==> src/rtl/serial_pkg.sv <==
// serial_pkg: shared types and helpers for the serial link transmitter and receiver
package serial_pkg;
   typedef enum logic {IDLE, SHIFT} state_t;
   localparam int DEFAULT_WIDTH = 8;
   function automatic int clog2(input int n);
      int r;
      r = 1;
      for (int i = 1; i < 32; i++) if ((1 << i) < n) r = i + 1;
      return r;
   endfunction
endpackage

==> src/rtl/s2p_shift_reg.sv <==
// s2p_shift_reg: frame assembly register with indexed bit writes and restart load
module s2p_shift_reg import serial_pkg::*; #(
   parameter int WIDTH = DEFAULT_WIDTH,
   parameter int CW = clog2(WIDTH)
) (
   input  logic             clk,
   input  logic             rst_n,
   input  logic             clr,
   input  logic             load_bit0,
   input  logic             we,
   input  logic [CW-1:0]    idx,
   input  logic             d,
   output logic [WIDTH-1:0] q
);
   // restart loads bit 0 and zeroes the rest so stale bits never linger
   always_ff @(posedge clk or negedge rst_n)
      if (!rst_n) q <= '0;
      else if (clr) q <= '0;
      else if (load_bit0) q <= WIDTH'(d);
      else if (we) q[idx] <= d;
endmodule

==> src/rtl/serial2parallel.sv <==
// serial2parallel: LSB-first framed serial receiver with valid/ready word output
module serial2parallel import serial_pkg::*; #(
   parameter int WIDTH = DEFAULT_WIDTH
) (
   input  logic             clk,
   input  logic             rst_n,
   input  logic             d,
   input  logic             serial_start,
   input  logic             serial_end,
   output logic [WIDTH-1:0] p_data,
   output logic             p_valid,
   input  logic             p_ready,
   output logic             frame_err,
   output logic             overrun
);
   localparam int CW = clog2(WIDTH);
   localparam logic [CW-1:0] LAST = CW'(WIDTH - 1);
   state_t state, state_n;
   logic [CW-1:0] cnt, cnt_n;
   logic [WIDTH-1:0] q, word;
   logic clr, ld0, we, done, err, accept, drop;

   s2p_shift_reg #(.WIDTH(WIDTH), .CW(CW)) u_sr (
      .clk(clk), .rst_n(rst_n), .clr(clr), .load_bit0(ld0), .we(we),
      .idx(cnt), .d(d), .q(q)
   );

   // framing decisions: start, bit placement, completion and violations
   always_comb begin
      state_n = state;
      cnt_n = cnt;
      clr = 1'b0;
      ld0 = 1'b0;
      we = 1'b0;
      done = 1'b0;
      err = 1'b0;
      if (state == IDLE) begin
         if (serial_start && !serial_end) begin
            ld0 = 1'b1;
            cnt_n = CW'(1);
            state_n = SHIFT;
         end else if (serial_end) err = 1'b1;
      end else if (serial_start) begin
         err = 1'b1;
         ld0 = 1'b1;
         cnt_n = CW'(1);
      end else if (cnt == LAST || serial_end) begin
         done = (cnt == LAST) && serial_end;
         err = !done;
         clr = 1'b1;
         cnt_n = '0;
         state_n = IDLE;
      end else begin
         we = 1'b1;
         cnt_n = cnt + CW'(1);
      end
   end

   // the final bit is taken straight from d so the word is ready on the end cycle
   always_comb begin
      word = q;
      word[WIDTH-1] = d;
   end

   assign accept = done && (!p_valid || p_ready);
   assign drop = done && p_valid && !p_ready;

   // framing state and bit counter
   always_ff @(posedge clk or negedge rst_n)
      if (!rst_n) begin
         state <= IDLE;
         cnt <= '0;
      end else begin
         state <= state_n;
         cnt <= cnt_n;
      end

   // output word holding register, handshake and one-cycle status pulses
   always_ff @(posedge clk or negedge rst_n)
      if (!rst_n) begin
         p_data <= '0;
         p_valid <= 1'b0;
         frame_err <= 1'b0;
         overrun <= 1'b0;
      end else begin
         frame_err <= err;
         overrun <= drop;
         p_valid <= accept || (p_valid && !p_ready);
         if (accept) p_data <= word;
      end
endmodule

==> config.mk <==
export PLATFORM = ihp-sg13g2
export DESIGN_NAME = serial2parallel
export DESIGN_NICKNAME = d
export VERILOG_FILES = /design/src/rtl/serial_pkg.sv /design/src/rtl/s2p_shift_reg.sv /design/src/rtl/serial2parallel.sv
export SDC_FILE = /design/constraint.sdc
export NUM_CORES = 1
export LEC_CHECK = 0
export BUFFER_PORTS_ARGS = -buffer_cell sg13g2_buf_2
export CAP_MARGIN = 0
export CELL_PAD_IN_SITES_DETAIL_PLACEMENT = 0
export CELL_PAD_IN_SITES_GLOBAL_PLACEMENT = 2
export CORE_ASPECT_RATIO = 0.5
export CORE_MARGIN = 24
export CORE_UTILIZATION = 44
export DETAILED_ROUTE_END_ITERATION = 6
export PLACE_DENSITY = 0.83
export SETUP_SLACK_MARGIN = 0.15
export SLEW_MARGIN = 30
export SYNTH_ARGS = -nofsm -noshare
export SYNTH_HDL_FRONTEND = slang
export SYNTH_SLANG_ARGS = --single-unit
==> constraint.sdc <==
create_clock -name clk -period 3.05 [get_ports clk]
set_clock_uncertainty 0.05 [all_clocks]
set_input_delay 0.305 -clock clk [delete_from_list [all_inputs] [get_ports clk]]
set_output_delay 0.305 -clock clk [all_outputs]
set_load 0.01 [all_outputs]
==> key figures, run 1 <==
Pwr
  – Power, Total: ~1.4 mW
  – Peak VDD IR: between 1000 and 1500 uV
  – Sequential Power Share: 0.663
  – Clk pwr share: 0.277
  – Standby leakage power: 354.2 nW
  – Net Sw Power: between 200 and 250 uW
  – Cell Pwr Density: approximately 260 mW/mm^2
  – Combinational power share: 0.059
  – Internal power: between 1 and 1.5 mW
  – Sw Ratio: 0.1649

Synthesis
  – Post-synthesis compound-gate area fraction: 0.06237
  – Largest family of logic cells by synthesized area: simple AND/OR/NAND/NOR gates
  – Largest cells by area after synthesis: dfrbpq_1 51%, nor2_1 4.7%, nand4_1 4.2%
  – Largest area contributor in the netlist: dfrbpq_1
  – Synth warnings: 1
  – Flops & latches, synth: 51
  – Syn_area_per_cell: approximately 17 sq um
  – Post-Syn Area: between 0.004 and 0.005 sq mm
  – Distinct cells, synth: 33
  – Sequential cell area fraction in the yosys report: 0.5083
  – Synth Instances: roughly 290
  – Simple-gate area share of the yosys netlist: 0.3009
  – Top cell type's share of synthesized area: 0.5083
  – Post-synthesis xor/xnor area fraction: 0.06202
  – Syn nets: between 200 and 300
  – Mux cell area share after synthesis: 0.03691

Final layout
  – Fin util: 0.4981
  – Most frequent cells in the layout: 51 x dfrbpq_1, 32 x nor2_1, 22 x nand2_1
  – Synth-to-Final Area Change: 8.638%
  – N_diodes: 0
  – Most common cell after layout, fill and taps aside: dfrbpq_1
  – Layout Nets: between 300 and 400
  – Layout cell share with drive strength beyond 1: 0.09394

Critical path
  – Critical path type: register to register
  – Crit path max fanout: 8
  – CP startpoint kind: register
  – Worst EP arrival: around 1.7 ns
  – Crit. End Element: register
  – CP required: 3.05 ns

Route
  – Drt total wl: 8.674 mm
  – TritonRoute pass-1 iters: 4
  – Wire length per cell: about 26 microns
  – Antenna-violating nets left: 0
  – Routed vias: 2191
  – Drt first-iter violations: roughly 150
  – Drc violations: 0
  – Vias per cell: 6.639

CTS
  – Post_cts resized: 0
  – Htree depth: 3
  – Clk buf depth: 2
  – Worst-path clk slew: roughly 0.03 ns
  – CTS tree: built
  – # clock sinks: just over 50
  – Number of hold buffers added after cts: 0
  – Later-pin clock latency in the skew report: about 0.17 ns
  – Root Driver: buf_8
  – Setup Buffers After CTS: 0
  – CTS buffer count: 9

Global routing
  – Number of global-route vias before repair: 2305
  – Largest net degree at the start of global routing: 9
  – Initial antenna violation count: 0
  – Global-route wire length before repair: about 14 mm
  – Global-route total usage across every layer: 0.04912
  – Grt ovf: 0

Die
  – Die ar.: ~0.024 sq mm
  – Core ar.: 0.01072 sq mm
  – Die height: between 100 and 150 microns
  – Row count: 19
  – Chip width: around 200 microns
  – Initial Util: 0.4585
  – TAP cells: 0
  – Ports: 17

Timing
  – Pins Over Slew Limit: 0
  – Max-fanout violation count: 0
  – Slew @ Worst Pin: between 0.5 and 0.6 ns
  – RSZ-0062 raised after global routing: false
  – FMAX: between 0.5 and 0.6 GHz
  – Fin crit share: 0.5692
  – Hold violation total from the final report: 0
  – Setup TNS Final: 0 ns
  – Tmin final: between 1.5 and 2 ns
  – Final setup fails: 0
  – Slew headroom: 0.7824
  – Fin Hold WS: ~0.25 ns

Placement
  – HPWL after DPL: 6.527 mm
  – Gpl congestion: between 0.4 and 0.5
  – Port Buffers: 16

Job
  – Max cap viols: 0

Hold path
  – Class of the worst hold path: register to register

Run status
  – Status: complete, no violations
kinds of logic after synthesis:
kind of cell	count (synthesis)
and+or+nand+nor	158
DFF	51
buffers and inverters	20
xor gates and xnor gates	21
AOI/OAI and AO/OA	32
muxes	10
synthesized netlist by cell type (all sizes together):
library cell and instances:
dfrbpq 51, nor2 33, nand2 23, nand4 19, nor4 19, a21oi 18
nand3 17, nand2b 11, xor2 11, buf 10, inv 10, mux2 10
o21ai 10, xnor2 10, nor3 8, and2 7, nor2b 6, or3 5
and4 3, or2 3, a21o 2, a22oi 2, nand3b 2, and3 1
or4 1
per-layer routing:
metal   wire length [microns]  global-route usage  share of wire  up-vias
Metal1                      -                   -              -     1148
Metal2                   4291              0.1107           0.49     1021
Metal3                   4305             0.08788           0.50       22
Metal4                     78                   0         0.0090        0
Metal5                      0                   0              0        -
layout make-up:
class | count | area, sq um
Clock buffer | 9 | 212.3
Clock inverter | 5 | 27.22
Multi-Input combinational cell | 221 | 2272
Timing Repair Buffer | 34 | 275.8
Sequential cell | 51 | 2498
Inverter | 10 | 54.43
Fill cell | 648 | 5382
critical path, cell delays in order, from the launching register on:
cell      delay, ns
dfrbpq_1       0.22
nor4_1         0.26
and4_1         0.27
nand3_1        0.11
nor2b_1        0.45
mux2_1         0.26
path summary, 6_finish.rpt:
path / from / to / slack [ns] / cells after the start
worst max-delay path: cnt[17]$_DFFE_PN0P_ / p_data[2]$_DFFE_PN0P_ / 1.31 / 5
worst min register to register: u_sr.q[5]$_DFFE_PN0P_ / u_sr.q[5]$_DFFE_PN0P_ / 0.25 / 2
worst min-delay path: u_sr.q[5]$_DFFE_PN0P_ / u_sr.q[5]$_DFFE_PN0P_ / 0.25 / 2
worst max register to register: cnt[17]$_DFFE_PN0P_ / p_data[2]$_DFFE_PN0P_ / 1.31 / 5
min in group asynchronous: rst_n / cnt[4]$_DFFE_PN0P_ / 0.30 / 1
max in group asynchronous: rst_n / p_data[6]$_DFFE_PN0P_ / 2.00 / 4
power by group through the flow:
stage	Sequential (mW)	Combinational (mW)	Clock [mW]
finish	0.936	0.0837	0.391
global route	0.937	0.0959	0.426
CTS	0.936	0.0841	0.402
detailed placement	0.945	0.0834	0
global placement	0.944	0.0832	0
floorplan	0.942	0.0560	0
through the flow:
| step | worst slack [ns] | std cells | instance area (sq um) |
|---|---|---|---|
| after floorplan | 1.756 | 292 | 4915 |
| after detailed placement | 1.317 | 316 | 5100 |
| after global routing | 1.136 | 330 | 5340 |
| after global placement | 1.372 | 316 | 5100 |
| final | 1.314 | 330 | 5340 |
| after CTS | 1.297 | 330 | 5340 |
state kept, by name (all words and copies together), names as in the netlist:
name	flops
p_valid	1
overrun	1
cnt	32
p_data	8
u_sr.q	7
frame_err	1
state	1
Power figures use the tool's default switching activity.
==> inputs of run 2 (changes only) <==
--- a/config.mk
+++ b/config.mk
@@ -5,15 +5,16 @@
 export SDC_FILE = /design/constraint.sdc
 export NUM_CORES = 1
 export LEC_CHECK = 0
+export ABC_AREA = 1
 export BUFFER_PORTS_ARGS = -buffer_cell sg13g2_buf_2
 export CAP_MARGIN = 0
 export CELL_PAD_IN_SITES_DETAIL_PLACEMENT = 0
 export CELL_PAD_IN_SITES_GLOBAL_PLACEMENT = 2
 export CORE_ASPECT_RATIO = 0.5
 export CORE_MARGIN = 24
-export CORE_UTILIZATION = 44
+export CORE_UTILIZATION = 39
 export DETAILED_ROUTE_END_ITERATION = 6
-export PLACE_DENSITY = 0.83
+export PLACE_DENSITY = 0.78
 export SETUP_SLACK_MARGIN = 0.15
 export SLEW_MARGIN = 30
 export SYNTH_ARGS = -nofsm -noshare
==> constraint.sdc (replaced) <==
create_clock -name clk -period 1.75 [get_ports clk]
set_clock_uncertainty 0.05 [all_clocks]
set_input_delay 0.175 -clock clk [delete_from_list [all_inputs] [get_ports clk]]
set_output_delay 0.175 -clock clk [all_outputs]
set_load 0.01 [all_outputs]
==> run 2 against run 1 <==
Final cell count rose by 16%. Total power grew 73%. First-iteration DRC count decreased by 38%. Final area grew 0.82%. Critical path type unchanged. Critical endpoint is now cnt[30]$_DFFE_PN0P_.
==> key figures, run 2 <==
Run status
  – Status: complete, no violations

Global routing
  – GR Util Metal2: 0.1019 (-0.008815)
  – GR peak layer: Metal2
  – Grt ovf: 0 (unchanged)
  – Global-route total usage across every layer: 0.04714 (-0.001982)
  – Initial antenna violation count: 0 (unchanged)
  – Largest net degree at the start of global routing: 9 (unchanged)
  – Global-route wire length before repair: 13.80 mm (-2.6%)
  – GR Layer Usage Metal3: 0.08797 (+0.00009171)
  – GR Util Metal4: 0 (unchanged)
  – Number of global-route vias before repair: 2272 (-1.4%)

Route
  – Drt first-iter violations: 93 (-38%)
  – Vias per cell: 5.773 (-13%)
  – Routed vias: 2211 (+0.91%)
  – Drc violations: 0 (unchanged)
  – Drt total wl: 8.669 mm (about the same)
  – Wire length per cell: 22.63 microns (-14%)
  – Antenna-violating nets left: 0 (unchanged)
  – TritonRoute pass-1 iters: 4 (unchanged)

CTS
  – # clock sinks: 51 (unchanged)
  – Later-pin clock latency in the skew report: 0.18 ns (about the same)
  – Htree depth: 3 (unchanged)
  – CTS buffer count: 9 (unchanged)
  – Number of hold buffers added after cts: 0 (unchanged)
  – Clk buf depth: 2 (unchanged)
  – Root Driver: buf_8
  – CTS tree: built
  – Worst-path clk slew: 0.03 ns (about the same)

Critical path
  – Crit. End Element: register
  – R2R Setup Slk: 0.25 ns (-1.07 ns)
  – Worst EP arrival: 1.50 ns (-0.24 ns)
  – Critical path type: register to register
  – CP startpoint kind: register
  – Critical path cell sequence: nand2_1, nor2_1, nand2_1, nor3_2, nand3_1, buf_4, nor3_2, nand3_1, nor2_2, nand2_1, a21oi_1
  – Slowest cell on the critical path: dfrbpq_1
  – Worst path most repeated cell: nand2_1
  – Crit path max fanout: 4 (-4)
  – Max stage delay on crit path: 0.22 ns (-0.23 ns)
  – CP required: 1.75 ns (-1.30 ns)

Die
  – Initial Util: 0.4204 (-0.03805)
  – Core ar.: 0.01110 sq mm (+3.5%)
  – Row count: 19 (unchanged)
  – Chip width: 202.7 microns (+2.6%)
  – Ports: 17 (unchanged)
  – Die ar.: 0.02541 sq mm (+4.8%)
  – TAP cells: 0 (unchanged)
  – Die height: 125.4 microns (+2.1%)

Final layout
  – Most frequent cells in the layout: 52 x inv_1, 52 x nand2_1, 47 x dfrbpq_1
  – Sequential cell area: 0.002506 sq mm (+0.29%)
  – Synth-to-Final Area Change: 15.36%
  – Layout Nets: 386 (+16%)
  – Design Area, Final: 0.005383 sq mm (+0.82%)
  – Fillers: 675 (+4.2%)
  – Area of the multi-input gates: 0.001882 sq mm (-17%)
  – Most flop-heavy register: cnt
  – Non-filler cells, final: 383 (+16%)
  – Max reg flops: 32 (unchanged)
  – N_diodes: 0 (unchanged)
  – Layout cell share with drive strength beyond 1: 0.1775 (+0.08361)
  – Biggest regs: cnt: 32 flops, p_data: 8 flops, u_sr.q: 7 flops

Pwr
  – Internal power: 2.046 mW (+74%)
  – Power, Total: 2.447 mW (+73%)
  – Net Sw Power: 400.6 uW (+72%)
  – Cell Pwr Density: 454.5 mW/mm^2 (+72%)
  – Sw Ratio: 0.1637 (-0.001147)
  – Standby leakage power: 375.6 nW (+6.0%)
  – Sequential Power Share: 0.664 (about the same)
  – Combinational power share: 0.060 (about the same)
  – Clk pwr share: 0.276 (about the same)
  – Peak VDD IR: 4745 uV (+240%)

Synthesis
  – Largest area contributor in the netlist: dfrbpq_1
  – Flops & latches, synth: 51 (unchanged)
  – Top cell type's share of synthesized area: 0.5354 (+0.02707)
  – Synth warnings: 1 (unchanged)
  – Distinct cells, synth: 24 (-27%)
  – Syn_area_per_cell: 14.54 sq um (-14%)
  – Largest cells by area after synthesis: dfrbpq_1 54%, nand2_1 8.7%, nor2_1 7.3%
  – Top FF cell, synth: dfrbpq_1
  – Commonest cells in the netlist: 56 x nand2_1, 52 x inv_1, 51 x dfrbpq_1
  – Synth Instances: 321 (+9.9%)
  – Count leader, synth: nand2_1
  – Sequential cell area fraction in the yosys report: 0.5354 (+0.02707)
  – Syn nets: 327 (+9.7%)
  – Post-Syn Area: 0.004667 sq mm (-5.1%)

Placement
  – Placed Cells: 355 (+12%)
  – Placed inst area: 0.004937 sq mm (-3.2%)
  – Placement Setup Slack: 0.1138 ns (-1.204 ns)
  – Gpl congestion: 0.4883 (about the same)
  – HPWL after DPL: 6.853 mm (+5.0%)
  – Port Buffers: 16 (unchanged)

Timing
  – Final setup fails: 0 (unchanged)
  – Hold violation total from the final report: 0 (unchanged)
  – Pins Over Slew Limit: 0 (unchanged)
  – Slew headroom: 0.9010 (+0.1186)
  – Final WS setup: 0.2463 ns (-1.068 ns)
  – FMAX: 0.6650 GHz (+15%)
  – Fin crit share: 0.8592 (+0.2901)
  – Max-fanout violation count: 0 (unchanged)
  – RSZ-0062 raised after global routing: true
  – Setup TNS Final: 0 ns (unchanged)
  – Slew @ Worst Pin: 0.2482 ns (-0.2973 ns)
  – Tmin final: 1.504 ns (-0.2323 ns)

Job
  – Max cap viols: 0 (unchanged)

Hold path
  – Class of the worst hold path: input pin to register
## run 2: power by group through the flow
stage                     clock network (mW)  logic, mW  registers (mW)
after floorplan                            0     0.0733            1.64
after global placement                     0      0.142            1.64
after detailed placement                   0      0.144            1.64
after CTS                              0.690      0.144            1.62
after global routing                   0.736      0.168            1.63
final                                  0.676      0.146            1.62
## run 2: path summary, 6_finish.rpt
kind / end / cells past startpoint / from
setup / recovery: cnt[30]$_DFFE_PN0P_ / 11 / cnt[9]$_DFFE_PN0P_
hold / removal: p_data[7]$_DFFE_PN0P_ / 3 / d
setup reg to reg: cnt[30]$_DFFE_PN0P_ / 11 / cnt[9]$_DFFE_PN0P_
hold reg to reg: p_data[7]$_DFFE_PN0P_ / 2 / p_data[7]$_DFFE_PN0P_
max in group asynchronous: cnt[26]$_DFFE_PN0P_ / 3 / rst_n
min in group asynchronous: cnt[7]$_DFFE_PN0P_ / 1 / rst_n
## run 2: cells by family (layout without fill, tap and decap cells)
| logic type | after synthesis | after routing | synth area share |
|---|---|---|---|
| buffers and inverters | 59 | 121 | 0.07387 |
| AO/OA/AOI/OAI | 36 | 36 | 0.07114 |
| AND/OR/NAND/NOR | 175 | 175 | 0.3196 |
| flip-flops | 51 | 51 | 0.5354 |
## run 2: critical path, delay by kind of cell, from the launching register on
| kind | cells | cell delay (ns) |
|---|---|---|
| AND/OR/NAND/NOR | 9 | 0.92 |
| buffers and inverters | 1 | 0.11 |
| AO/OA/AOI/OAI | 1 | 0.08 |
| flip-flops | 1 | 0.22 |
## run 2: final cells by class
cell class,count,share of cell area
repair buffers,53,0.08359
clock inverters,5,0.005056
multi-input cells,211,0.3495
clock buffers,9,0.03943
flip-flops and latches,51,0.4655
inverters,54,0.05696
## run 2: metal layers
metal / wire [microns] / vias to the layer above / share of wire
Metal4: 54 / 0 / 0.0062
Metal3: 4371 / 14 / 0.50
Metal2: 4243 / 1002 / 0.49
Metal1: - / 1195 / -
Metal5: 0 / - / 0
## run 2: through the flow
stage	hold slack, ns	util
5_1_grt	0.1333	0.4850
3_3_place_gp	0.2266	0.4448
6_report	0.1403	0.4850
2_1_floorplan	0.2148	-
3_5_place_dp	0.2303	0.4448
4_1_cts	0.1301	0.4681
## run 2: what timing repair did
action / CTS / global route
setup buffers: 1 / 13
endpoints found under the setup margin: 9 / 40
hold endpoints to repair: 0 / 0
pin swaps: 0 / 7
resized for setup: 2 / 25
